The PDK used here is ASAP7 with modified .lib files: the timing, capacitance and power values were changed, while the .lef, .gds and wire RC files are unchanged. All results below are for the modified .lib, and differ from what the original PDK gives.

### src/rtl/imem_loader.sv
// Byte-stream instruction-memory loader: packs little-endian bytes into 32-bit words,
// writes DEPTH words, then releases cpu_hold_o. Optional checksum byte: IMEM_LOADER_CHECKSUM_EN.
module imem_loader #(
  parameter int unsigned DEPTH  = 8,
  parameter int unsigned ADDR_W = 3
) (
  input  logic              clk_i,
  input  logic              rst_i,
  input  logic              start_i,
  input  logic              in_valid_i,
  input  logic [7:0]        in_data_i,
  output logic              in_ready_o,
  output logic              mem_we_o,
  output logic [ADDR_W-1:0] mem_addr_o,
  output logic [31:0]       mem_wdata_o,
  output logic              busy_o,
  output logic              done_o,
  output logic              cpu_hold_o,
  output logic              err_o
);

`ifdef IMEM_LOADER_CHECKSUM_EN
  typedef enum logic [2:0] {StIdle, StRecv, StWrite, StDone, StCheck, StErr} state_e;
`else
  typedef enum logic [1:0] {StIdle, StRecv, StWrite, StDone} state_e;
`endif

  localparam logic [ADDR_W-1:0] LastIdx = ADDR_W'(DEPTH - 1);

  state_e              state_q;
  logic [ADDR_W-1:0]   idx_q;
  logic [1:0]          byte_q;
  logic [23:0]         part_q;
  logic                in_ready_q, mem_we_q, busy_q, done_q, cpu_hold_q;
  logic [ADDR_W-1:0]   mem_addr_q;
  logic [31:0]         mem_wdata_q;
  logic                restart;
  logic                accept;

  assign accept = in_valid_i & in_ready_q;

`ifdef IMEM_LOADER_CHECKSUM_EN
  logic [7:0] xor_q;
  logic       err_q;
  assign restart = start_i & ((state_q == StIdle) | (state_q == StDone) | (state_q == StErr));
  assign err_o   = err_q;
`else
  assign restart = start_i & ((state_q == StIdle) | (state_q == StDone));
  assign err_o   = 1'b0;
`endif

  always_ff @(posedge clk_i or posedge rst_i) begin
    if (rst_i) begin
      state_q     <= StIdle;
      idx_q       <= '0;
      byte_q      <= '0;
      part_q      <= '0;
      in_ready_q  <= 1'b0;
      mem_we_q    <= 1'b0;
      mem_addr_q  <= '0;
      mem_wdata_q <= '0;
      busy_q      <= 1'b0;
      done_q      <= 1'b0;
      cpu_hold_q  <= 1'b1;
`ifdef IMEM_LOADER_CHECKSUM_EN
      xor_q       <= '0;
      err_q       <= 1'b0;
`endif
    end else if (restart) begin
      state_q    <= StRecv;
      idx_q      <= '0;
      byte_q     <= '0;
      part_q     <= '0;
      in_ready_q <= 1'b1;
      mem_we_q   <= 1'b0;
      busy_q     <= 1'b1;
      done_q     <= 1'b0;
      cpu_hold_q <= 1'b1;
`ifdef IMEM_LOADER_CHECKSUM_EN
      xor_q      <= '0;
      err_q      <= 1'b0;
`endif
    end else begin
      unique case (state_q)
        StRecv: begin
          if (accept) begin
            byte_q <= byte_q + 2'd1;
`ifdef IMEM_LOADER_CHECKSUM_EN
            xor_q  <= xor_q ^ in_data_i;
`endif
            unique case (byte_q)
              2'd0: part_q[7:0]   <= in_data_i;
              2'd1: part_q[15:8]  <= in_data_i;
              2'd2: part_q[23:16] <= in_data_i;
              2'd3: begin
                mem_we_q    <= 1'b1;
                mem_addr_q  <= idx_q;
                mem_wdata_q <= {in_data_i, part_q};
                in_ready_q  <= 1'b0;
                state_q     <= StWrite;
              end
              default: ;
            endcase
          end
        end
        StWrite: begin
          mem_we_q <= 1'b0;
          if (idx_q == LastIdx) begin
`ifdef IMEM_LOADER_CHECKSUM_EN
            in_ready_q <= 1'b1;
            state_q    <= StCheck;
`else
            busy_q     <= 1'b0;
            done_q     <= 1'b1;
            cpu_hold_q <= 1'b0;
            state_q    <= StDone;
`endif
          end else begin
            idx_q      <= idx_q + ADDR_W'(1);
            in_ready_q <= 1'b1;
            state_q    <= StRecv;
          end
        end
`ifdef IMEM_LOADER_CHECKSUM_EN
        StCheck: begin
          if (accept) begin
            in_ready_q <= 1'b0;
            busy_q     <= 1'b0;
            if (in_data_i == xor_q) begin
              done_q     <= 1'b1;
              cpu_hold_q <= 1'b0;
              state_q    <= StDone;
            end else begin
              err_q   <= 1'b1;
              state_q <= StErr;
            end
          end
        end
        StErr: ;
`endif
        StIdle, StDone: ;
        default: state_q <= StIdle;
      endcase
    end
  end

  assign in_ready_o  = in_ready_q;
  assign mem_we_o    = mem_we_q;
  assign mem_addr_o  = mem_addr_q;
  assign mem_wdata_o = mem_wdata_q;
  assign busy_o      = busy_q;
  assign done_o      = done_q;
  assign cpu_hold_o  = cpu_hold_q;

endmodule
### config.mk
export PLATFORM = asap7
export DESIGN_NAME = imem_loader
export DESIGN_NICKNAME = d
export VERILOG_FILES = /design/src/rtl/imem_loader.sv
export SDC_FILE = /design/constraint.sdc
export NUM_CORES = 1
export LEC_CHECK = 0
export BC_NLDM_LIB_FILES = /design/modified/asap7sc7p5t_AO_RVT_FF_nldm_211120.lib /design/modified/asap7sc7p5t_INVBUF_RVT_FF_nldm_220122.lib /design/modified/asap7sc7p5t_OA_RVT_FF_nldm_211120.lib /design/modified/asap7sc7p5t_SIMPLE_RVT_FF_nldm_211120.lib /design/modified/asap7sc7p5t_SEQ_RVT_FF_nldm_220123.lib
export BUFFER_PORTS_ARGS = -buffer_cell BUFx4_ASAP7_75t_R
export CELL_PAD_IN_SITES_DETAIL_PLACEMENT = 2
export CELL_PAD_IN_SITES_GLOBAL_PLACEMENT = 2
export CORE_MARGIN = 2.5
export CORE_UTILIZATION = 30
export CORNER = BC
export CTS_CLUSTER_DIAMETER = 40
export DETAILED_ROUTE_END_ITERATION = 8
export GPL_ROUTABILITY_DRIVEN = 0
export PLACE_DENSITY_LB_ADDON = 0.1
export SLEW_MARGIN = 0
export SYNTH_ARGS = -nofsm -noshare
export SYNTH_HDL_FRONTEND = slang
export SYNTH_SLANG_ARGS = --single-unit
### constraint.sdc
# times in ps, capacitances in fF
create_clock -name clk_i -period 280 [get_ports clk_i]
set_clock_uncertainty 20 [all_clocks]
set_input_delay 28 -clock clk_i [delete_from_list [all_inputs] [get_ports clk_i]]
set_output_delay 28 -clock clk_i [all_outputs]
set_load 5 [all_outputs]
### asap7_excerpts/config.mk
# Some lines of asap7/config.mk
# A value set with ?= is a default, which the design's own settings replace.
export DONT_USE_CELLS          = *x1p*_ASAP7* *xp*_ASAP7*
export DONT_USE_CELLS          += SDF* ICG*
export PLACE_DENSITY ?= 0.60
export MIN_ROUTING_LAYER       ?= M2
export MIN_CLK_ROUTING_LAYER   ?= M4
export MAX_ROUTING_LAYER       ?= M7
### asap7_excerpts/tech.lef
# Some lines of asap7/lef/asap7_tech_1x_201209.lef
LAYER M1
  TYPE ROUTING ;
  DIRECTION VERTICAL ;
  PITCH 0.036 ;
  WIDTH 0.018 ;
END M1
LAYER M2
  TYPE ROUTING ;
  DIRECTION HORIZONTAL ;
  WIDTH 0.018 ;
  PITCH 0.045 0.036 ;
END M2
LAYER M3
  TYPE ROUTING ;
  DIRECTION VERTICAL ;
  PITCH 0.036 ;
  WIDTH 0.018 ;
END M3
LAYER M4
  TYPE ROUTING ;
  DIRECTION HORIZONTAL ;
  PITCH 0.048 ;
  WIDTH 0.024 ;
END M4
LAYER M5
  TYPE ROUTING ;
  DIRECTION VERTICAL ;
  PITCH 0.048 ;
  WIDTH 0.024 ;
END M5
LAYER M6
  TYPE ROUTING ;
  DIRECTION HORIZONTAL ;
  PITCH 0.064 ;
  WIDTH 0.032 ;
END M6
LAYER M7
  TYPE ROUTING ;
  DIRECTION VERTICAL ;
  PITCH 0.064 ;
  WIDTH 0.032 ;
  TYPE ROUTING ;
  DIRECTION VERTICAL ;
END M7
# Some lines of asap7/lef/asap7sc7p5t_28_R_1x_220121a.lef
SITE asap7sc7p5t
  CLASS CORE ;
  SIZE 0.054 BY 0.270 ;
END asap7sc7p5t
### asap7_excerpts/setRC.tcl
# Some lines of asap7/setRC.tcl
# Resistance in kohm and capacitance in fF, per um of wire. Final timing uses extracted values instead.
set_layer_rc -layer M2 -resistance 4.62311E-02 -capacitance 1.84542E-01
set_layer_rc -layer M3 -resistance 3.63251E-02 -capacitance 1.53955E-01
set_layer_rc -layer M4 -resistance 2.03083E-02 -capacitance 1.89434E-01
set_layer_rc -layer M5 -resistance 1.93005E-02 -capacitance 1.71593E-01
set_layer_rc -layer M6 -resistance 1.18619E-02 -capacitance 1.76146E-01
set_layer_rc -layer M7 -resistance 1.25311E-02 -capacitance 1.47030E-01
set_wire_rc -signal -resistance 3.23151E-02 -capacitance 1.73323E-01
set_wire_rc -clock -resistance 5.13971E-02 -capacitance 1.44549E-01
### asap7_excerpts/modified/cells.lib
/* Modified .lib (not the original ASAP7 values) */
/* An excerpt, not the whole library; the values are the modified ones that the flow read. It holds,
   for a selection of cell families, the type with the most instances after synthesis. Some cells of
   the worst setup path after layout are included. Delay tables are given for some arcs of that
   path, cut to the rows and columns near its slews and loads. Where several tables fit an arc's
   edges, the slowest sets its delay; tables that set no delay on this path are left out. Further
   tables are examples, with their first few index points only. All files have the units and
   conditions of the first. Everything else is left out. */
/* /design/modified/asap7sc7p5t_AO_RVT_FF_nldm_211120.lib (modified) */
library (asap7sc7p5t_AO_RVT_FF_nldm_211120) {
  delay_model : table_lookup;
  capacitive_load_unit (1,ff);
  leakage_power_unit : "1pW";
  time_unit : "1ps";
  voltage_unit : "1V";
  nom_voltage : 0.77;
  lu_table_template (delay_template_7x7_x1) {
    variable_1 : input_net_transition;
    variable_2 : total_output_net_capacitance;
  }
  cell (AO21x1_ASAP7_75t_R) {
    area : 0.08748;
    leakage_power () {
      value : 152.548;
    }
    pin (Y) {
      direction : output;
      function : "(A1 * A2) + (B)";
      max_capacitance : 46.08;
      timing () {
        related_pin : "A1";
        timing_sense : positive_unate;
        timing_type : combinational;
        cell_rise (delay_template_7x7_x1) {
          index_1 ("5, 10, 20");
          index_2 ("0.72, 1.44, 2.88");
          values ( \
            "12.7977, 15.1586, 19.3874", \
            "13.709, 16.0737, 20.2968", \
            "15.2177, 17.6257, 21.8938" \
          );
        }
      }
    }
    pin (A1) {
      direction : input;
      capacitance : 0.663409;
    }
    pin (A2) {
      direction : input;
      capacitance : 0.678565;
    }
    pin (B) {
      direction : input;
      capacitance : 0.678875;
    }
  }
}
/* /design/modified/asap7sc7p5t_INVBUF_RVT_FF_nldm_220122.lib (modified) */
library (asap7sc7p5t_INVBUF_RVT_FF_nldm_211120) {
  lu_table_template (delay_template_7x7_x1) {
    variable_1 : input_net_transition;
    variable_2 : total_output_net_capacitance;
  }
  cell (BUFx2_ASAP7_75t_R) {
    area : 0.0729;
    leakage_power () {
      value : 94.8067;
    }
    pin (Y) {
      direction : output;
      function : "A";
      max_capacitance : 92.16;
      timing () {
        related_pin : "A";
        timing_sense : positive_unate;
        timing_type : combinational;
        cell_rise (delay_template_7x7_x1) {
          index_1 ("5, 10");
          index_2 ("1.44, 2.88");
          values ( \
            "17.1962, 20.2954", \
            "19.2625, 22.3537" \
          );
        }
      }
    }
    pin (A) {
      direction : input;
      capacitance : 0.657828;
    }
  }
  cell (INVx1_ASAP7_75t_R) {
    area : 0.04374;
    leakage_power () {
      value : 64.9062;
    }
    pin (Y) {
      direction : output;
      function : "!A";
      max_capacitance : 46.08;
      timing () {
        related_pin : "A";
        timing_sense : negative_unate;
        timing_type : combinational;
        cell_rise (delay_template_7x7_x1) {
          index_1 ("5, 10, 20");
          index_2 ("0.72, 1.44, 2.88");
          values ( \
            "4.7877, 6.60815, 10.1729", \
            "6.15016, 8.15834, 11.707", \
            "8.0783, 10.7458, 14.9491" \
          );
        }
      }
    }
    pin (A) {
      direction : input;
      capacitance : 0.64953;
    }
  }
}
/* /design/modified/asap7sc7p5t_OA_RVT_FF_nldm_211120.lib (modified) */
library (asap7sc7p5t_OA_RVT_FF_nldm_211120) {
  lu_table_template (delay_template_7x7_x1) {
    variable_1 : input_net_transition;
    variable_2 : total_output_net_capacitance;
  }
  power_lut_template (power_template_7x7_x1) {
    variable_1 : input_transition_time;
    variable_2 : total_output_net_capacitance;
  }
  cell (OA21x2_ASAP7_75t_R) {
    area : 0.10206;
    leakage_power () {
      value : 170.486;
    }
    pin (Y) {
      direction : output;
      function : "(A1 * B) + (A2 * B)";
      max_capacitance : 92.16;
      timing () {
        related_pin : "B";
        timing_sense : positive_unate;
        timing_type : combinational;
        when : "(A1 * A2)";
        cell_fall (delay_template_7x7_x1) {
          index_1 ("5, 10, 20, 40");
          index_2 ("1.44, 2.88");
          values ( \
            "11.595, 13.533", \
            "13.1457, 15.0598", \
            "15.9892, 17.9379", \
            "20.2321, 22.2655" \
          );
        }
      }
      internal_power () {
        related_pin : "B";
        when : "(!A1 * A2)";
        rise_power (power_template_7x7_x1) {
          index_1 ("5, 10, 20");
          index_2 ("1.44, 2.88, 5.76");
          values ( \
            "0.168036, 0.175812, 0.184478", \
            "0.16347, 0.17073, 0.179856", \
            "0.159789, 0.164985, 0.168185" \
          );
        }
      }
    }
    pin (A1) {
      direction : input;
      capacitance : 0.531787;
    }
    pin (A2) {
      direction : input;
      capacitance : 0.557701;
    }
    pin (B) {
      direction : input;
      capacitance : 0.547236;
    }
  }
}
/* /design/modified/asap7sc7p5t_SIMPLE_RVT_FF_nldm_211120.lib (modified) */
library (asap7sc7p5t_SIMPLE_RVT_FF_nldm_250407) {
  lu_table_template (delay_template_7x7) {
    variable_1 : input_net_transition;
    variable_2 : total_output_net_capacitance;
  }
  power_lut_template (power_template_7x7) {
    variable_1 : input_transition_time;
    variable_2 : total_output_net_capacitance;
  }
  cell (AND3x1_ASAP7_75t_R) {
    area : 0.08748;
    cell_leakage_power : 108.975;
    leakage_power () {
      value : 108.975;
    }
    pin (Y) {
      direction : output;
      function : "(A * B * C)";
      max_capacitance : 46.08;
      timing () {
        related_pin : "A";
        timing_sense : positive_unate;
        timing_type : combinational;
        cell_rise (delay_template_7x7) {
          index_1 ("5, 10");
          index_2 ("0.72, 1.44");
          values ( \
            "15.0723, 17.522", \
            "16.2739, 18.7099" \
          );
        }
      }
    }
    pin (A) {
      direction : input;
      capacitance : 0.666388;
    }
    pin (B) {
      direction : input;
      capacitance : 0.624696;
    }
    pin (C) {
      direction : input;
      capacitance : 0.658325;
    }
  }
  cell (NAND2x1_ASAP7_75t_R) {
    area : 0.08748;
    cell_leakage_power : 88.3576;
    leakage_power () {
      value : 88.3576;
    }
    pin (Y) {
      direction : output;
      function : "(!A) + (!B)";
      max_capacitance : 46.08;
      timing () {
        related_pin : "A";
        timing_sense : negative_unate;
        timing_type : combinational;
        cell_rise (delay_template_7x7) {
          index_1 ("5, 10");
          index_2 ("0.72, 1.44, 2.88");
          values ( \
            "6.4366, 8.09848, 11.3289", \
            "7.797, 9.46881, 12.7212" \
          );
        }
      }
      internal_power () {
        related_pin : "B";
        rise_power (power_template_7x7) {
          index_1 ("5, 10, 20");
          index_2 ("0.72, 1.44, 2.88");
          values ( \
            "0.271942, 0.29732, 0.320541", \
            "0.248027, 0.270045, 0.295656", \
            "0.239572, 0.252744, 0.270416" \
          );
        }
      }
    }
    pin (A) {
      direction : input;
      capacitance : 1.39188;
    }
    pin (B) {
      direction : input;
      capacitance : 1.39391;
    }
  }
  cell (NOR2x1_ASAP7_75t_R) {
    area : 0.08748;
    cell_leakage_power : 48.1665;
    leakage_power () {
      value : 48.1665;
    }
    pin (Y) {
      direction : output;
      function : "(!A * !B)";
      max_capacitance : 46.08;
      timing () {
        related_pin : "A";
        timing_sense : negative_unate;
        timing_type : combinational;
        cell_rise (delay_template_7x7) {
          index_1 ("5, 10, 20");
          index_2 ("0.72, 1.44, 2.88");
          values ( \
            "5.90341, 7.54702, 10.7617", \
            "6.96379, 8.65986, 11.8906", \
            "8.3299, 10.3521, 13.942" \
          );
        }
      }
    }
    pin (A) {
      direction : input;
      capacitance : 1.18749;
    }
    pin (B) {
      direction : input;
      capacitance : 1.20357;
    }
  }
  cell (OR2x2_ASAP7_75t_R) {
    area : 0.08748;
    cell_leakage_power : 225.346;
    leakage_power () {
      value : 225.346;
    }
    pin (Y) {
      direction : output;
      function : "(A) + (B)";
      max_capacitance : 92.16;
      timing () {
        related_pin : "A";
        timing_sense : positive_unate;
        timing_type : combinational;
        cell_fall (delay_template_7x7) {
          index_1 ("40, 80");
          index_2 ("1.44, 2.88, 5.76");
          values ( \
            "32.6385, 36.1661, 42.0153", \
            "39.5292, 43.2467, 49.2979" \
          );
        }
      }
    }
    pin (A) {
      direction : input;
      capacitance : 0.562637;
    }
    pin (B) {
      direction : input;
      capacitance : 0.560601;
    }
  }
  cell (OR5x1_ASAP7_75t_R) {
    area : 0.11664;
    pin (Y) {
      direction : output;
      function : "(A) + (B) + (C) + (D) + (E)";
      max_capacitance : 46.08;
      timing () {
        related_pin : "E";
        timing_sense : positive_unate;
        timing_type : combinational;
        cell_fall (delay_template_7x7) {
          index_1 ("5, 10, 20");
          index_2 ("5.76, 11.52, 23.04");
          values ( \
            "67.1869, 87.6644, 125.588", \
            "68.3437, 88.8218, 126.742", \
            "70.3411, 90.8201, 128.768" \
          );
        }
      }
    }
    pin (A) {
      direction : input;
      capacitance : 0.555993;
    }
    pin (B) {
      direction : input;
      capacitance : 0.512028;
    }
    pin (C) {
      direction : input;
      capacitance : 0.510065;
    }
    pin (D) {
      direction : input;
      capacitance : 0.510462;
    }
    pin (E) {
      direction : input;
      capacitance : 0.550416;
    }
  }
  cell (TIEHIx1_ASAP7_75t_R) {
    area : 0.04374;
    cell_leakage_power : 1.62591;
    leakage_power () {
      value : 1.62591;
    }
    pin (H) {
      direction : output;
      function : "1";
    }
  }
  cell (XNOR2x2_ASAP7_75t_R) {
    area : 0.16038;
    cell_leakage_power : 189.869;
    leakage_power () {
      value : 189.869;
    }
    pin (Y) {
      direction : output;
      function : "(A * B) + (!A * !B)";
      max_capacitance : 92.16;
      timing () {
        related_pin : "A";
        timing_sense : non_unate;
        timing_type : combinational;
        cell_rise (delay_template_7x7) {
          index_1 ("5, 10");
          index_2 ("1.44, 2.88, 5.76");
          values ( \
            "20.3206, 22.5426, 26.532", \
            "21.4529, 23.6802, 27.6656" \
          );
        }
      }
    }
    pin (A) {
      direction : input;
      capacitance : 0.984838;
    }
    pin (B) {
      direction : input;
      capacitance : 0.923049;
    }
  }
}
/* /design/modified/asap7sc7p5t_SEQ_RVT_FF_nldm_220123.lib (modified) */
library (asap7sc7p5t_SEQ_RVT_FF_nldm_220123) {
  lu_table_template (delay_template_7x7) {
    variable_1 : input_net_transition;
    variable_2 : total_output_net_capacitance;
  }
  power_lut_template (passive_power_template_7x1) {
    variable_1 : input_transition_time;
  }
  cell (DFFASRHQNx1_ASAP7_75t_R) {
    area : 0.37908;
    leakage_power () {
      value : 392.782;
    }
    pin (QN) {
      direction : output;
      function : "IQN";
      max_capacitance : 46.08;
      timing () {
        related_pin : "CLK";
        timing_sense : non_unate;
        timing_type : rising_edge;
        cell_fall (delay_template_7x7) {
          index_1 ("20, 40");
          index_2 ("1.44, 2.88, 5.76, 11.52");
          values ( \
            "53.2809, 60.8079, 72.2687, 90.7524", \
            "58.2156, 65.7317, 77.2017, 95.6967" \
          );
        }
      }
    }
    pin (CLK) {
      direction : input;
      capacitance : 0.573593;
      internal_power () {
        when : "(!D * !RESETN * !SETN * !QN)";
        rise_power (passive_power_template_7x1) {
          index_1 ("5, 10");
          values ( \
            "0.37464, 0.369219" \
          );
        }
      }
    }
    pin (D) {
      direction : input;
      capacitance : 0.710709;
    }
    pin (RESETN) {
      direction : input;
      capacitance : 0.915316;
    }
    pin (SETN) {
      direction : input;
      capacitance : 1.32748;
    }
    ff (IQN,IQNN) {
      clear : "!SETN";
      clocked_on : "CLK";
      next_state : "!D";
      preset : "!RESETN";
    }
  }
}
(results with the modified .lib)
Word level (Yosys, flattened, before mapping)
Index checks and enable logic that the tools add are counted.
{ "totals": {"reg_bits": 71, "inputBits": 12, "word_cells": 81} }
{ "op_classes": {"addsub": 2, "n_eq_ne": 11, "mux": 32, "bitwise_logic": 4, "reduce_logical": 19} }
{ "op_table": {"columns": ["op", "n"], "rows": [
  ["2-to-1 mux 24 bit", 3],
  ["2-to-1 mux 8 bit", 3],
  ["2-to-1 mux 2 bit", 7],
  ["nonzero test 2 bit", 7],
  ["2-to-1 mux 1 bit", 13],
  ["AND reduction 3 bit", 4],
  ["2-to-1 mux 3 bit", 3],
  ["== test 2 bit (second input constant)", 4],
  ["AND reduction 4 bit", 2],
  ["!= test 3 bit (second input constant)", 2],
  ["AND reduction 2 bit", 3],
  ["== test 2 x 1 -> 1 bit (second input constant)", 2],
  ["logical NOT 2 bit", 2],
  ["one-hot mux 1 bit (2 select lines)", 2],
  ["one-hot mux 2 bit (2 select lines)", 1],
  ["adder 3 x 1 -> 3 bit (second input constant)", 1],
  ["== test 3 bit (second input constant)", 1],
  ["!= test 3 x 2 -> 1 bit (second input constant)", 1],
  ["nonzero test 3 bit", 1],
  ["adder 2 x 1 -> 2 bit (second input constant)", 1],
  ["AND 1 bit", 2],
  ["!= test 2 bit (second input constant)", 1],
  ["inverter 1 bit", 1],
  ["OR 1 bit", 1]
]} }

Longest topological paths before layout
{ "logic_depth": {"depth_word": 5, "mapped_depth": 8, "ltp_nobuf": 4} }

Worst setup path after synthesis
OpenSTA, ideal clock, no wires.
{ "synth_timing": {"path_type": "reg2reg", "from": "reg byte_q[0]", "to": "reg part_q[6]", "setup_time_ps": 17.3, "t_arrival_ps": 215.4, "setup_slack_ps": 27.3, "stages_incl_launch_ff": 9, "synth_period_minus_slack_ps": 252.7, "path_cell_list": "DFFASRHQNx1 > BUFx6f > NAND2x1 > OR5x1 > BUFx6f > BUFx12f > NAND2x1 > OA211x2 > BUFx6f"} }
{ "synth_between": {"elab_chain_cells": 3} }
{ "synth_lines": {"columns": ["item", "line_no", "text"], "rows": [
  ["from (decl)", "32", "logic [1:0] byte_q;"],
  ["from (signal assigned)", "87", "byte_q <= byte_q + 2'd1;"],
  ["logical NOT 2 bit", "91", "unique case (byte_q)"],
  ["nonzero test 2 bit (no source line)", null, null],
  ["AND reduction 3 bit (no source line)", null, null],
  ["to (signal assigned)", "92", "2'd0: part_q[7:0] <= in_data_i;"],
  ["to (decl)", "33", "logic [23:0] part_q;"]
]} }
Every way passes these cells.
A chain may end at the register's enable or synchronous reset.

Worst setup path in the final report
{ "layout_timing": {"from": "reg byte_q[1]", "to": "reg mem_wdata_q[26], in the netlist mem_wdata_o[26]"} }
{ "layout_between": {"elab_chain_cells": 2} }
{ "layout_lines": {"columns": ["item", "line_no", "text"], "rows": [
  ["== test 2 bit", "91", null],
  ["AND reduction 4 bit (no source line)", null, null],
  ["to (signal assigned)", "98", "mem_wdata_q <= {in_data_i, part_q};"],
  ["to (decl)", "36", "logic [31:0] mem_wdata_q;"]
]} }
Every way passes these cells.

The excerpt's cells in the synthesized netlist
{ "synth_cell_usage": {"columns": ["cell", "n", "total_area_um2"], "rows": [
  ["DFFASRHQNx1", 71, 26.915],
  ["INVx1", 65, 2.843],
  ["NAND2x1", 40, 3.499],
  ["OA21x2", 38, 3.878],
  ["AO21x1", 24, 2.100],
  ["BUFx2", 24, 1.750],
  ["OR2x2", 11, 0.962],
  ["AND3x1", 3, 0.262],
  ["OR5x1", 2, 0.233],
  ["NOR2x1", 2, 0.175],
  ["XNOR2x2", 1, 0.160],
  ["TIEHIx1", 1, 0.044],
  ["types not in the excerpt (14)", 59, 6.619],
  ["total", 341, 49.441]
]} }

Cell delays on the worst setup path of the routed design
With extracted wires. A load is pins plus wire; the timer also models wire resistance, so a delay can differ from the table's value at that load.
{ "layout_path_start": {"path_type": "reg2reg", "launch_clk_at_ps": 67.5} }
{ "layout_arcs": {"columns": ["cell", "arc", "edge_in_out", "wire_delay_in_ps", "in_slew_ps", "load_fF", "arc_delay_ps"], "rows": [
  ["DFFASRHQNx1", "CLK to QN", "rise to fall", 0.0, 25.4, 5.07, 70.5],
  ["OR2x2", "A to Y", "fall to fall", 0.6, 46.9, 0.69, 32.0],
  ["OR5x1", "E to Y", "fall to fall", 0.1, 9.7, 8.09, 75.2],
  ["OR2x2", "B to Y", "fall to fall", 2.9, 71.6, 0.82, 40.7],
  ["OA21x2", "B to Y", "fall to fall", 0.1, 11.9, 0.77, 12.8]
]} }
{ "layout_path_end": {"t_arrival_ps": 302.2, "required_time_ps": 324.6, "setup_slack_ps": 22.3} }

(results with the modified .lib)
==> reports/results.env <==
SYNTH-ASYNC-RESET-RATIO_PCT=100
CRITICAL-PATH-SLOWEST-CELL='OR5x1'
ROUTEDWLPERCELL_UM=2.00
VIAS_IN_THE_FIRST_GLOBAL_ROUTE=3239
SYNTH_MOST_COMMON_CELL='DFFASRHQNx1'
HPWLAFTERDP_UM=813
WORST-ENDPOINT-REQUIRED_PS=325
DIE-AREA_SQ_UM=318
REPORT.POWER.TOTAL_mW=2.13
CLOCK_LATENCY_PS=68
COUNT_OF_NETS_LEFT_WITH_ANTENNA_VIOLATIONS_AFTER_DETAIL_ROUTING=0
TRITONCTS_CLOCK_TREE='done'
SYN_INST=341
FIN_WORST_HOLD_SLACK_PS=4.20
AREA.GROWTH.SYNTH_TO_FINAL_PCT=24.1
SETUP.WORST_PATH.START_CLASS='flop'
SYNTH_AREA_PER_CELL_SQ_UM=0.145
SYNTH_TOP_CELLS_BY_AREA='DFFASRHQNx1 54%, OA21x2 7.8%, NAND2x1 7.1%'
GRT_OVERFLOW_TOTAL=0
SYNTHDOMINANTAREACELLTYPE='DFFASRHQNx1'
GRT.TOTAL_USAGE_PCT=4.45
FLOORPLAN.ROWS=46
CTS_SINKS=71
MAXCLOCKFREQUENCY_GHz=3.88
CRIT_BUF_INV=0
IO_PINS=53
MIN-DELAY-PATH-CLASS='in -> reg'
POST_CTS_CLOCK_SLEW_AT_THE_LAUNCH_AND_CAPTURE_REGISTERS_OF_THE_WORST_SETUP_AND_HOLD_PATHS_PS=25
POWER.LEAKAGE_nW=46.5
N_FILL_CELL=954
YS_TYPES=26
GRT_SETUP_UNREPAIRED='false'
IRDROPWORSTVDD_V=0.00445
SHARE_OF_POST_ROUTE_CELLS_WITH_DRIVE_STRENGTH_ABOVE_1_PCT=38.7
POST-ROUTE-MIN-PERIOD_PS=258
NUMBER_OF_VIAS_PER_CELL_AFTER_DETAILED_ROUTING=5.81
MAX_STAGE_DELAY_PS=75
REPORT.FINAL.HOLD_VIOL_COUNT=0
TIMING_WORST_SLEW_PIN_VALUE_PS=129
STATUS='finished, final reports clean'
SYN-CELL-AREA_SQ_UM=49.4
DIE_H_UM=17.8
INSERTEDDIODECOUNT=0
CLOCKBUFFERDEPTH=2
WORST_SETUP_PATH_CATEGORY='reg -> reg'
YOSYSTOPAREACELLSHARE_PCT=54.4
SYNTH.FF_LATCH_COUNT=71
WORST_PATH_DOMINANT_CELL_FAMILY='simple AND/OR/NAND/NOR gates'
DIE-WIDTH_UM=17.8
SYNTH_COMMON_CELLS='71 x DFFASRHQNx1, 65 x INVx1, 40 x NAND2x1, 38 x OA21x2, 25 x OA211x2'
FLOORPLAN.INITIALDENSITY_PCT=31.1
GRT_MAX_DEGREE=30
BUFFER_PORTS.INSERTED=51
CRIT_CHAIN='OR2x2 -> OR5x1 -> OR2x2 -> OA21x2'
CRITPATHCAPTURETYPE='flop'
YOSYS_MOST_USED_DFF='DFFASRHQNx1'
CTS_MADE_BUFFERS=9
VIAS=3268
SYNTH.YOSYS.SEQ_AREA_SHARE_PCT=54.4
MAX-CAP-VIOLATIONS=0
DRT-TOTAL-WL_MM=1.12
POST-ROUTE-UTIL_PCT=38.6
CTS_ROOT_BUFFER='BUFx4'
DRCVIOLATIONCOUNT=0
DRT_PASS1_ITERATIONS=3
CRITPATHARRIVALTIME_PS=302
GRT_FIRST_PASS_WIRELENGTH_MM=1.78
NNETSFINAL=477
MAXSLEWVIOLCOUNT=0
MAXSLEWHEADROOM_PCT=59.5
CLOCK_TREE.HTREE_LEVEL_COUNT=3
CRITICAL-PATH-TOP-CELL-BY-COUNT='OR2x2'
PLACEABLECOREAREA_SQ_UM=159
CRIT_FANOUT=10
POWER_PER_CELL_AREA_nW_PER_UM2=34800
FIRST_DRT_ITERATION_DRCS=92
FINAL_MIN_PERIOD_OVER_CLOCK_PERIOD_PCT=92.0
FINAL_LAYOUT_SETUP_TOTAL_NEGATIVE_SLACK_PS=0
FINAL-SETUP-VIOL-COUNT=0
SYNTH.YOSYS.WARNINGS=1
path summary, 6_finish.rpt:
check                           startpoint               to  slack [ps]  cells past startpoint
worst max-delay path             byte_q[1]  mem_wdata_o[26]          22                      4
worst min-delay path               start_i         idx_q[1]           4                      5
worst max register to register   byte_q[1]  mem_wdata_o[26]          22                      4
worst min register to register  cpu_hold_o       cpu_hold_o          25                      1
max in group asynchronous            rst_i        part_q[1]         152                      6
min in group asynchronous            rst_i       part_q[20]          12                      5
power by group:
group,internal [mW],switching [mW]
sequential,0.722,0.110
combinational,0.479,0.544
clock,0.116,0.163
total,1.32,0.817
flip-flops by register name (all words and copies together) (netlist names):
signal,flops
busy_o,1
in_ready_o,1
state_q,2
cpu_hold_o,1
mem_we_o,1
done_o,1
idx_q,3
byte_q,2
mem_wdata_o,32
part_q,24
mem_addr_o,3
worst min-delay path: cells and delay by family:
kind | cells | cell delay [ps]
buf+inv | 3 | 57
compound gates | 2 | 23
what timing repair did:
action	4_1_cts	5_1_grt
endpoints found under the hold margin	69	0
hold buffers	24	0
gates resized for setup	0	0
setup buffers	0	0
setup endpoints to repair	0	0
layout by cell type, fill, tap and decap left out:
master,instances
INVx1,64
OAI21x1,3
AO32x1,1
BUFx2,24
INVx4,2
DFFASRHQNx1,71
AO21x1,24
OR5x1,2
OR2x2,11
INVx3,4
OA211x2,25
NOR2x1,2
AOI21x1,1
INVx5,1
OA21x2,38
BUFx3,6
AND5x1,1
BUFx16f,1
AND3x1,3
BUFx4,60
NAND2x1,40
INVx2,1
XNOR2x2,1
AND4x1,2
TIEHIx1,71
TIELOx1,1
AND5x2,1
AND2x2,2
OR3x1,2
BUFx6f,5
per-layer routing:
layer / wire, um / share of wire, % / vias up / track usage [%]
M3: 531 / 47 / 123 / 8.62
M7: 0 / 0 / - / 0
M5: 52 / 4.6 / 0 / 2.00
M4: 83 / 7.4 / 48 / 1.92
M1: - / - / 1231 / -
M6: 0 / 0 / 0 / 0
M2: 457 / 41 / 1866 / 9.24
layout make-up:
class,instances,area (sq um),area share (%)
clock buffers,10,1.24,2.02
clock inverters,6,0.467,0.760
flip-flops and latches,71,26.9,43.9
well taps,92,2.68,4.37
inverters,66,2.96,4.82
repair buffers,86,8.21,13.4
tie cells,72,3.15,5.13
multi-input cells,159,15.7,25.6
logic make-up (layout without fill, tap and decap cells):
group                  Yosys count  after routing  synth area share, %
AO/OA/AOI/OAI                   92             92                 19.2
flip-flops                      71             71                 54.4
other                            2             72                0.177
buffers and inverters          109            168                 13.9
AND/OR/NAND/NOR                 66             66                 12.0
XOR/XNOR                         1              1                0.324
per-stage QoR:
step | instance area (sq um) | instances | worst slack, ps
floorplan | 52.5 | 411 | 27.0
global placement | 57.9 | 522 | 28.0
detailed placement | 57.9 | 522 | 26.5
CTS | 61.4 | 562 | 21.6
global route | 61.4 | 562 | 14.8
finish | 61.4 | 562 | 22.3
Note: power is estimated with default switching activity, not from simulation.
